--- src/rtl/ov7670_sccb_config.sv ---
// OV7670 SCCB register-table writer: walks a synchronous {reg,val} ROM and issues 3-phase writes.
// Define SCCB_ACK_CHECK_EN to abort the table when SIOD reads high in a don't-care slot.
module ov7670_sccb_config #(
   parameter logic [7:0] DEV_ADDR     = 8'h42,
   parameter int         QUARTER_DIV  = 125,
   parameter int         DELAY_CYCLES = 500000,
   parameter int         ADDR_W       = 8
) (
   input  logic              clk,
   input  logic              rst,
   input  logic              start,
   output logic [ADDR_W-1:0] rom_addr,
   input  logic [15:0]       rom_data,
   output logic              sioc,
   output logic              siod_oe,
   input  logic              siod_in,
   output logic              busy,
   output logic              done,
   output logic              err
);
   localparam int QW = $clog2(QUARTER_DIV + 1);
   localparam int DW = $clog2(DELAY_CYCLES + 1);
   localparam logic [QW-1:0] QMAX = QW'(QUARTER_DIV - 1);
   localparam logic [DW-1:0] DMAX = DW'(DELAY_CYCLES - 1);

   typedef enum logic [2:0] {
      S_IDLE, S_FETCH, S_DECODE, S_START, S_BITS, S_STOP, S_GAP, S_DELAY
   } state_t;

   state_t            state_q, state_d;
   logic [ADDR_W-1:0] addr_q, addr_d;
   logic [QW-1:0]     qcnt_q, qcnt_d;
   logic [DW-1:0]     dcnt_q, dcnt_d;
   logic [1:0]        quarter_q, quarter_d;
   logic [4:0]        slot_q, slot_d;
   logic [26:0]       frame_q, frame_d;
   logic              sioc_q, sioc_d;
   logic              oe_q, oe_d;
   logic              busy_q, busy_d;
   logic              done_q, done_d;
   logic              err_q, err_d;
   logic              nak_q, nak_d;

   logic sccb_active, tick, dc_slot, nak_hit, advance;

   assign sccb_active = (state_q == S_START) || (state_q == S_BITS) ||
                        (state_q == S_STOP)  || (state_q == S_GAP);
   assign tick        = sccb_active && (qcnt_q == QMAX);
   assign dc_slot     = (slot_q == 5'd8) || (slot_q == 5'd17) || (slot_q == 5'd26);

`ifdef SCCB_ACK_CHECK_EN
   // Slave ACK is sampled late in the high half of the don't-care slot.
   assign nak_hit = (state_q == S_BITS) && tick && dc_slot && (quarter_q == 2'd2) && siod_in;
`else
   logic unused_siod;
   assign unused_siod = siod_in;
   assign nak_hit     = 1'b0;
`endif

   always_comb begin
      state_d   = state_q;
      addr_d    = addr_q;
      qcnt_d    = '0;
      dcnt_d    = '0;
      quarter_d = tick ? quarter_q + 2'd1 : quarter_q;
      slot_d    = slot_q;
      frame_d   = frame_q;
      sioc_d    = 1'b1;
      oe_d      = 1'b0;
      busy_d    = busy_q;
      done_d    = done_q;
      err_d     = err_q;
      nak_d     = nak_q;
      advance   = 1'b0;

      if (sccb_active && !tick) qcnt_d = qcnt_q + QW'(1);

      case (state_q)
         S_IDLE: begin
            quarter_d = 2'd0;
            nak_d     = 1'b0;
            if (start) begin
               addr_d  = '0;
               done_d  = 1'b0;
               err_d   = 1'b0;
               busy_d  = 1'b1;
               state_d = S_FETCH;
            end
         end
         S_FETCH: state_d = S_DECODE;
         S_DECODE: begin
            quarter_d = 2'd0;
            slot_d    = 5'd0;
            if (rom_data == 16'hFFFF) begin
               busy_d  = 1'b0;
               done_d  = 1'b1;
               state_d = S_IDLE;
            end else if (rom_data[15:8] == 8'hF0) begin
               state_d = S_DELAY;
            end else begin
               // Don't-care slots carry 1 so the bus is released for the slave ACK.
               frame_d = {DEV_ADDR, 1'b1, rom_data[15:8], 1'b1, rom_data[7:0], 1'b1};
               state_d = S_START;
            end
         end
         S_START: begin
            oe_d = quarter_q[1];
            if (tick && quarter_q == 2'd3) state_d = S_BITS;
         end
         S_BITS: begin
            sioc_d = quarter_q[1];
            oe_d   = dc_slot ? 1'b0 : ~frame_q[26];
            if (nak_hit) begin
               nak_d     = 1'b1;
               quarter_d = 2'd0;
               state_d   = S_STOP;
            end else if (tick && quarter_q == 2'd3) begin
               slot_d  = slot_q + 5'd1;
               frame_d = {frame_q[25:0], 1'b0};
               if (slot_q == 5'd26) state_d = S_STOP;
            end
         end
         S_STOP: begin
            sioc_d = quarter_q[1];
            oe_d   = (quarter_q != 2'd3);
            if (tick && quarter_q == 2'd3) begin
               if (nak_q) begin
                  nak_d   = 1'b0;
                  err_d   = 1'b1;
                  busy_d  = 1'b0;
                  done_d  = 1'b0;
                  state_d = S_IDLE;
               end else begin
                  state_d = S_GAP;
               end
            end
         end
         S_GAP: begin
            if (tick && quarter_q == 2'd3) advance = 1'b1;
         end
         S_DELAY: begin
            dcnt_d = dcnt_q + DW'(1);
            if (dcnt_q == DMAX) advance = 1'b1;
         end
         default: state_d = S_IDLE;
      endcase

      // The last ROM slot finishes the table instead of wrapping the address.
      if (advance) begin
         if (&addr_q) begin
            busy_d  = 1'b0;
            done_d  = 1'b1;
            state_d = S_IDLE;
         end else begin
            addr_d  = addr_q + ADDR_W'(1);
            state_d = S_FETCH;
         end
      end
   end

   always_ff @(posedge clk) begin
      if (rst) begin
         state_q   <= S_IDLE;
         addr_q    <= '0;
         qcnt_q    <= '0;
         dcnt_q    <= '0;
         quarter_q <= 2'd0;
         slot_q    <= 5'd0;
         sioc_q    <= 1'b1;
         oe_q      <= 1'b0;
         busy_q    <= 1'b0;
         done_q    <= 1'b0;
         err_q     <= 1'b0;
         nak_q     <= 1'b0;
      end else begin
         state_q   <= state_d;
         addr_q    <= addr_d;
         qcnt_q    <= qcnt_d;
         dcnt_q    <= dcnt_d;
         quarter_q <= quarter_d;
         slot_q    <= slot_d;
         sioc_q    <= sioc_d;
         oe_q      <= oe_d;
         busy_q    <= busy_d;
         done_q    <= done_d;
         err_q     <= err_d;
         nak_q     <= nak_d;
      end
   end

   always_ff @(posedge clk) begin
      frame_q <= frame_d;
   end

   assign rom_addr = addr_q;
   assign sioc     = sioc_q;
   assign siod_oe  = oe_q;
   assign busy     = busy_q;
   assign done     = done_q;
   assign err      = err_q;

endmodule

--- config.mk ---
export PLATFORM = asap7
export DESIGN_NAME = ov7670_sccb_config
export DESIGN_NICKNAME = d
export VERILOG_FILES = /design/src/rtl/ov7670_sccb_config.sv
export SDC_FILE = /design/constraint.sdc
export NUM_CORES = 1
export LEC_CHECK = 0
export ABC_AREA = 1
export BUFFER_PORTS_ARGS = -buffer_cell BUFx2_ASAP7_75t_R
export CAP_MARGIN = 0
export CORE_MARGIN = 1
export CORE_UTILIZATION = 25
export CORNER = TC
export CTS_CLUSTER_DIAMETER = 8
export DETAILED_ROUTE_END_ITERATION = 16
export GPL_TIMING_DRIVEN = 0
export SLEW_MARGIN = 20
export SYNTH_ARGS = -nofsm -noshare
export SYNTH_HDL_FRONTEND = slang
export SYNTH_SLANG_ARGS = --single-unit
--- constraint.sdc ---
# times in ps, capacitances in fF
create_clock -name clk -period 370 [get_ports clk]
set_input_delay 74 -clock clk [delete_from_list [all_inputs] [get_ports clk]]
set_output_delay 74 -clock clk [all_outputs]
set_load 5 [all_outputs]
==> flow_metrics.tcl, run 1 <==
set metrics [dict create \
    ant_nets 0 \
    reg2reg_to "frame_q[21]" \
    dpl.hpwl_um 787.7 \
    slew_headroom 0.6578 \
    dieArea_um2 313.9 \
    clk_path_buf_depth 2 \
    fin_area_um2 69.77 \
    cp-end-kind "flip-flop" \
    drc 0 \
    syn_to_final_growth_pct 12.96 \
    ys_types 29 \
    top_layer "M5" \
    slowest_delay_ps 55 \
    grt_pass1_wl_um 1740 \
    first_pass_iters 4 \
    synth_comb_area_leader "simple AND/OR/NAND/NOR gates" \
    final_cell_mix "76 x DFFHQNx1, 63 x NOR2x1, 56 x INVx1, 47 x NAND2x1, 42 x BUFx2" \
    wl_m2_um 468 \
    cp.arrival_ps 400 \
    start_kind "flip-flop" \
    post-route-min-period_ps 349.3 \
    max_freq_ghz 2.863 \
    die_h_um 17.72 \
    synth_compound_area_frac 0.1964 \
    vias_per_cell 6.028 \
    synthTopCellsByArea "DFFHQNx1 36%, NOR2x1 8.9%, NAND3x1 7.0%" \
    synth_simple_gate_area_share 0.3581 \
    initial_core_util 0.2563 \
    crit_end "frame_q[21]" \
    cap_violations 0 \
    crit_path_cell_trace "BUFx4f > NOR2x2 > NAND2x2 > OAI21x1 > NAND2x2 > NOR2x2 > NAND2x2 > NAND2x2 > NAND2x2 > INVx3 > BUFx4f > OAI21x1" \
    ios 33 \
    drive_gt1_frac 0.2034 \
    worstSetupStartpoint "state_q[2]" \
    antenna_cells 0 \
    cts.reportedPaths.clkPinSlew_ps 26 \
    setup_ws_ps 20.66 \
    fin_crit_sh 0.9442 \
    worstRegToRegCells 12 \
    rsz0062_at_grt "false" \
    final_util 0.2895 \
    layout_commonest_cell "DFFHQNx1" \
    holdBufCountCts 0 \
    port_buffers 31 \
    rows 57 \
    die_w_um 17.72 \
    r2r_start "state_q[2]" \
    finalNetCount 551 \
    synth_xor_xnor_area_share 0.01558 \
    synth_ff_type "DFFHQNx1" \
    htree_levels 3 \
    worst_pin_slew_ps 109.5 \
    power_density_nw_per_um2 12050 \
    rrSetupSlack_ps 21 \
    leakage_nw 59.17 \
    drt_wl_total_um 1033 \
    clk_latency_ps 65 \
    tns_ps 0 \
    critPathMaxFanout 10 \
    ir_drop_uv 3467 \
    timing_hold_violations_final 0 \
    synth_seq_cells 76 \
    numCtsBuffers 9 \
    syn_nets 509 \
    synth_top_area_cell "DFFHQNx1" \
    grt_overflow 0 \
    clock_skew_ps 4.430 \
    path_class "flip-flop to flip-flop" \
    whs_ps 41.08 \
    cp.depth 12 \
    finalMaxSlewViolations 0 \
    drtIter0Drc 75 \
    synthCells 489 \
    synthArstFlopShare 0 \
    synth_top_area_frac 0.3588 \
    outcome "finished, final reports clean" \
    ys_seq_area_frac 0.3588 \
    grtUsageTotal 0.04169 \
    wl_m3_um 482 \
    crit_top_cell "NAND2x2" \
    cp.required_ps 421 \
    yosys_warnings 1 \
    setup_viol 0 \
    routed-via-count 3918 \
    numClockSinks 76 \
    synthAdderAreaFrac 0 \
    wl_per_cell_um 1.589 \
    crit_buf_inv 3 \
    avgSynthCellArea_um2 0.1263 \
    cts_setup_buffers 0 \
    fp.coreArea_um2 241.0 \
    place.gp.congestion 0.5476 \
    dpl_worst_slack_ps 5.746 \
    ctsResizeCount 0 \
    grt_max_degree 14 \
    place_area_um2 67.35 \
    syn_area_um2 61.76 \
    dr_wl_m4_um 41 \
    cpMaxStageDelayCell "DFFHQNx1" \
    critPathTopFamily "simple AND/OR/NAND/NOR gates" \
    grt_pass1_vias 3765 \
    cts_tree "done" \
    cts_root_buf "BUFx4" \
    hp-class "primary input to flip-flop" \
]
==> cells by family (layout without fill, tap and decap cells) <==
kind of cell	after synthesis	after routing
and+or+nand+nor	217	217
AOI/OAI and AO/OA	111	111
buffers and inverters	79	126
DFF	76	76
xor gates and xnor gates	6	6
==> cells in the mapped netlist (all sizes together) (4+ instances only) <==
library cell  count
DFFHQN           76
NOR2             65
INV              61
NAND2            52
OAI21            33
AO21             32
NAND3            27
AOI21            24
AND3             23
OR3              19
BUF              18
AND2             12
OA21             12
NOR3              8
AND4              6
XOR2              6
AOI22             4
OR4               4
==> sequential cells by signal, summed over array words and instances (netlist names) <==
| name | count |
|---|---|
| frame_q | 27 |
| qcnt_q | 7 |
| slot_q | 5 |
| siod_oe | 1 |
| state_q | 3 |
| quarter_q | 2 |
| busy | 1 |
| dcnt_q | 19 |
| err | 1 |
| sioc | 1 |
| rom_addr | 8 |
| done | 1 |
==> metrics by stage <==
| stage | std cells | power (mW) |
|---|---|---|
| 6_report | 650 | 0.8407 |
| 5_1_grt | 650 | 0.8713 |
| 4_1_cts | 650 | 0.8470 |
| 3_5_place_dp | 634 | 0.6402 |
| 3_3_place_gp | 634 | 0.6398 |
| 2_1_floorplan | 489 | 0.6071 |
==> cell type report <==
type	count	area (um2)
Fill cell	1109	171.2
Multi-Input combinational cell	334	35.21
Sequential cell	76	22.16
Tap cell	114	3.324
Inverter	61	2.770
Timing Repair Buffer	31	2.260
Clock buffer	13	2.202
Buffer	18	1.618
Clock inverter	3	0.2187
==> metal layers <==
layer  global-route usage  up-vias
M7                      0        -
M6                      0        0
M5                0.01666        0
M4                0.01329       42
M3                0.07841      101
M2                0.09605     2079
M1                      -     1696
==> worst min path at each step <==
| stage | start | end | slack, ps | cells past startpoint |
|---|---|---|---|---|
| floorplan | frame_q[21] | frame_q[21] | 50 | 1 |
| global placement | frame_q[23] | frame_q[23] | 51 | 1 |
| detailed placement | frame_q[23] | frame_q[23] | 51 | 1 |
| CTS | rst | slot_q[1] | 39 | 3 |
| global route | rst | slot_q[1] | 39 | 3 |
| finish | rst | slot_q[1] | 41 | 3 |
==> worst min-delay path, stage by stage <==
cell	delay, ps
BUFx2	21
AOI21x1	11
OA21x2	16
==> report_power, final <==
group | internal, mW | switching [mW] | total [mW]
Combinational | 0.105 | 0.165 | 0.270
Clock | 0.123 | 0.0901 | 0.213
Sequential | 0.324 | 0.0343 | 0.358
Power figures use the tool's default switching activity.
==> run 2, diff against run 1 <==
ABC_AREA = unset   (was 1)
CORE_ASPECT_RATIO = 0.9   (was unset)
clock period = 415 ps   (was 370 ps; I/O delays follow)
==> flow_metrics.tcl, run 2 <==
set metrics [dict create \
    yosysMostFrequentCell "DFFHQNx1" \
    numClockSinks 76 \
    tns_ps 0 \
    synth_ff_type "DFFHQNx1" \
    antenna_cells 0 \
    initial_core_util 0.2540 \
    synth_comb_area_leader "simple AND/OR/NAND/NOR gates" \
    rsz0062_at_grt "false" \
    dpl.hpwl_um 798.7 \
    cp.arrival_ps 390 \
    synthTopCellsByArea "DFFHQNx1 40%, NOR2x1 5.2%, AOI21x1 4.8%" \
    fp.coreArea_um2 220.6 \
    crit_top_cell "OR5x1" \
    synth_seq_cells 76 \
    synth_simple_gate_area_share 0.2830 \
    grt_max_degree 15 \
    cts.reportedPaths.clkPinSlew_ps 26 \
    clk_path_buf_depth 2 \
    numCtsBuffers 9 \
    cts_root_buf "BUFx4" \
    final_cell_mix "76 x DFFHQNx1, 51 x BUFx2, 37 x INVx1, 33 x NOR2x1, 26 x AND3x1" \
    max_freq_ghz 2.970 \
    clock_skew_ps 4.679 \
    syn_nets 451 \
    outcome "finished, final reports clean" \
    wl_per_cell_um 1.821 \
    path_class "flip-flop to flip-flop" \
    post-route-min-period_ps 336.7 \
    r2r_start "dcnt_q[0]" \
    rows 52 \
    cp-end-kind "flip-flop" \
    cts_setup_buffers 0 \
    wl_m3_um 492 \
    routed-via-count 4005 \
    clk_latency_ps 66 \
    syn_area_um2 56.05 \
    holdBufCountCts 0 \
    ys_types 33 \
    fin_crit_sh 0.8113 \
    worstSetupStartpoint "dcnt_q[0]" \
    synth_top_area_cell "DFFHQNx1" \
    synthArstFlopShare 0 \
    timing_hold_violations_final 0 \
    grt_pass1_vias 3695 \
    synthAdderAreaFrac 0 \
    grt_overflow 0 \
    crit_path_cell_trace "OR5x1 > BUFx6f > OR5x2 > OR5x1 > XOR2x2 > AND2x4" \
    start_kind "flip-flop" \
    port_buffers 31 \
    grt_pass1_wl_um 1719 \
    hp-class "primary input to flip-flop" \
    ios 33 \
    leakage_nw 56.27 \
    ys_seq_area_frac 0.3954 \
    place_area_um2 61.34 \
    first_pass_iters 3 \
    ctsResizeCount 0 \
    vias_per_cell 6.881 \
    synth_xor_xnor_area_share 0.02003 \
    largest_register_ff_count 27 \
    crit_buf_inv 1 \
    die_w_um 17.78 \
    cts_tree "done" \
    yosys_warnings 1 \
    slew_headroom 0.8068 \
    layout_commonest_cell "DFFHQNx1" \
    ys_top_cells_by_count "76 x DFFHQNx1, 37 x INVx1, 33 x NOR2x1" \
    ir_drop_uv 3256 \
    place.gp.congestion 0.5578 \
    cpMaxStageDelayCell "DFFHQNx1" \
    drc 0 \
    syn_to_final_growth_pct 14.07 \
    power_mw 0.7448 \
    wl_m2_um 458 \
    cp.required_ps 468 \
    finalNetCount 493 \
    final_util 0.2898 \
    dieArea_um2 288.1 \
    synth_compound_area_frac 0.2378 \
    critPathTopFamily "simple AND/OR/NAND/NOR gates" \
    synth_top_area_frac 0.3954 \
    critPathMaxFanout 9 \
    cap_violations 0 \
    grtUsageTotal 0.04505 \
    power_density_nw_per_um2 11650 \
    drt_wl_total_um 1060 \
    die_h_um 16.20 \
    setup_viol 0 \
    drtIter0Drc 179 \
    fin_area_um2 63.93 \
    min_from "rom_data[6]" \
    dr_wl_m4_um 73 \
    synthCells 431 \
    finalMaxSlewViolations 0 \
    htree_levels 3 \
    avgSynthCellArea_um2 0.1300 \
    slowest_delay_ps 70 \
    worst_pin_slew_ps 61.84 \
    drive_gt1_frac 0.3013 \
    top_register "frame_q" \
    ant_nets 0 \
]
==> run 2: worst paths after layout <==
check / endpoint / slack [ps] / depth (start not counted)
max reg2reg: dcnt_q[18] / 78 / 6
max: dcnt_q[18] / 78 / 6
min reg2reg: frame_q[9] / 53 / 1
min: frame_q[7] / 52 / 4
==> run 2: layer usage <==
layer | track usage | part of all wire
M2 | 0.1070 | 0.43
M3 | 0.08267 | 0.46
M4 | 0.01289 | 0.069
M5 | 0.01818 | 0.034
M6 | 0 | 0
M7 | 0 | 0
==> run 2: kinds of logic after synthesis <==
| family | count (synthesis) |
|---|---|
| AO/OA/AOI/OAI | 115 |
| AND/OR/NAND/NOR | 171 |
| XOR/XNOR | 7 |
| buffers and inverters | 62 |
| flip-flops | 76 |
==> run 2: per-stage QoR <==
step | worst slack [ps] | std cells | hold slack (ps)
after global routing | 73.51 | 582 | 49.06
after detailed placement | 82.59 | 566 | 52.42
after global placement | 83.88 | 566 | 52.23
after floorplan | 94.30 | 431 | 50.94
after CTS | 79.28 | 582 | 49.59
final | 78.31 | 582 | 52.23
==> run 2: worst register-to-register path, stage by stage (launching register included) <==
cell      delay (ps)
DFFHQNx1          70
OR5x1             50
BUFx6f            24
OR5x2             69
OR5x1             57
XOR2x2            38
AND2x4            18
==> run 2: where the power goes <==
| part | internal (mW) | switching (mW) | leakage (nW) |
|---|---|---|---|
| combinational | 0.112 | 0.141 | 35.9 |
| clock | 0.116 | 0.0843 | 3.66 |
| sequential | 0.273 | 0.0184 | 16.7 |
| total | 0.501 | 0.244 | 56.3 |
==> run 2: layout make-up <==
| type | instances | area (um2) |
|---|---|---|
| Buffer | 25 | 1.954 |
| Tap cell | 104 | 3.033 |
| Multi-Input combinational cell | 293 | 30.31 |
| Inverter | 37 | 1.618 |
| Timing Repair Buffer | 31 | 2.260 |
| Clock buffer | 12 | 2.231 |
| Fill cell | 928 | 156.7 |
| Clock inverter | 4 | 0.3645 |
| Sequential cell | 76 | 22.16 |
==> run 3, diff against run 2 <==
clock period = 340 ps   (was 415 ps; I/O delays follow)
==> flow_metrics.tcl, run 3 (synthesis results as in run 2) <==
set metrics [dict create \
    stdcell_count 583 \
    die_w_um 17.78 \
    grt-busiest-layer "M2" \
    max_freq_ghz 2.987 \
    dpl.hpwl_um 798.7 \
    hp-class "primary input to flip-flop" \
    ctsResizeCount 0 \
    holdBufCountCts 0 \
    clk_latency_ps 65 \
    grt_util_m2 0.1070 \
    initial_core_util 0.2540 \
    drive_gt1_frac 0.3027 \
    final_cell_mix "76 x DFFHQNx1, 51 x BUFx2, 37 x INVx1, 33 x NOR2x1, 26 x AND3x1" \
    place.gp.congestion 0.5578 \
    grtUsageTotal 0.04505 \
    critPathMaxFanout 9 \
    rsz0062_at_grt "false" \
    die_h_um 16.20 \
    dieArea_um2 288.1 \
    grt_use_m3 0.08267 \
    cap_violations 0 \
    cp.arrival_ps 388 \
    drtIter0Drc 149 \
    place_area_um2 61.34 \
    drt_wl_total_um 1063 \
    layout_commonest_cell "DFFHQNx1" \
    port_buffers 31 \
    ant_nets 0 \
    cts.reportedPaths.clkPinSlew_ps 25 \
    grt_overflow 0 \
    fin_area_um2 64.02 \
    cts_tree "done" \
    whs_ps 37.72 \
    setup_ws_ps 5.208 \
    htree_levels 3 \
    cts_root_buf "BUFx4" \
    numClockSinks 76 \
    cts_setup_buffers 0 \
    clock_skew_ps 4.474 \
    slew_headroom 0.8019 \
    vias_per_cell 6.890 \
    n_fill_cell 928 \
    numCtsBuffers 9 \
    leakage_nw 56.48 \
    start_kind "flip-flop" \
    dpl_worst_slack_ps 7.881 \
    tns_ps 0 \
    grt_use_m4 0.01289 \
    largest_register_ff_count 27 \
    routed-via-count 4017 \
    dp.cells 566 \
    fin_crit_sh 0.9847 \
    drc 0 \
    syn_to_final_growth_pct 14.23 \
    grt_pass1_wl_um 1719 \
    setup_viol 0 \
    power_density_nw_per_um2 14210 \
    timing_hold_violations_final 0 \
    grt_pass1_vias 3695 \
    ir_drop_uv 3980 \
    worst_pin_slew_ps 63.39 \
    cp.required_ps 393 \
    first_pass_iters 3 \
    path_class "flip-flop to flip-flop" \
    fp.coreArea_um2 220.6 \
    outcome "finished, final reports clean" \
    top_register "frame_q" \
    rows 52 \
    ios 33 \
    finalNetCount 494 \
    finalMaxSlewViolations 0 \
    clk_path_buf_depth 2 \
    antenna_cells 0 \
    post-route-min-period_ps 334.8 \
    cp-end-kind "flip-flop" \
    wl_per_cell_um 1.823 \
    grt_max_degree 15 \
]
run 3: changes by cell type in the layout (fill, tap and decap cells not counted):
cell and delta:
BUFx3 +1
run 3: area by class of cell:
| class | count | area [um2] | area share |
|---|---|---|---|
| Buffer | 25 | 1.954 | 0.03052 |
| Clock buffer | 12 | 2.231 | 0.03484 |
| Clock inverter | 4 | 0.3645 | 0.005693 |
| Inverter | 37 | 1.618 | 0.02528 |
| Multi-Input combinational cell | 293 | 30.31 | 0.4735 |
| Sequential cell | 76 | 22.16 | 0.3462 |
| Tap cell | 104 | 3.033 | 0.04737 |
| Timing Repair Buffer | 32 | 2.347 | 0.03667 |
run 3: final timing paths:
kind / startpoint / to / cells past startpoint / slack, ps
setup / recovery: dcnt_q[1] / dcnt_q[18] / 6 / 5
hold / removal: rom_data[6] / frame_q[7] / 4 / 38
setup reg to reg: dcnt_q[1] / dcnt_q[18] / 6 / 5
hold reg to reg: frame_q[8] / frame_q[9] / 1 / 53
run 3: critical path, stage by stage, from the launching register on:
cell      delay, ps
DFFHQNx1         67
OR5x1            51
BUFx6f           24
OR5x2            68
OR5x1            56
XOR2x2           38
AND2x4           18
run 3: power by group:
group	leakage (nW)	switching [mW]	internal (mW)	total [mW]
Combinational	36.1	0.172	0.137	0.310
Sequential	16.7	0.0224	0.333	0.356
Clock	3.66	0.103	0.141	0.244
run 3: per-layer routing:
metal  share of wire  wire, um
M7                 0         0
M4             0.069        73
M6                 0         0
M3              0.46       493
M5             0.035        37
M2              0.43       459
run 3: metrics by stage:
stage	power, mW	utilization
3_5_place_dp	0.6758	0.2780
4_1_cts	0.9122	0.2898
2_1_floorplan	0.6367	-
3_3_place_gp	0.6710	0.2780
6_report	0.9095	0.2902
5_1_grt	0.9364	0.2902
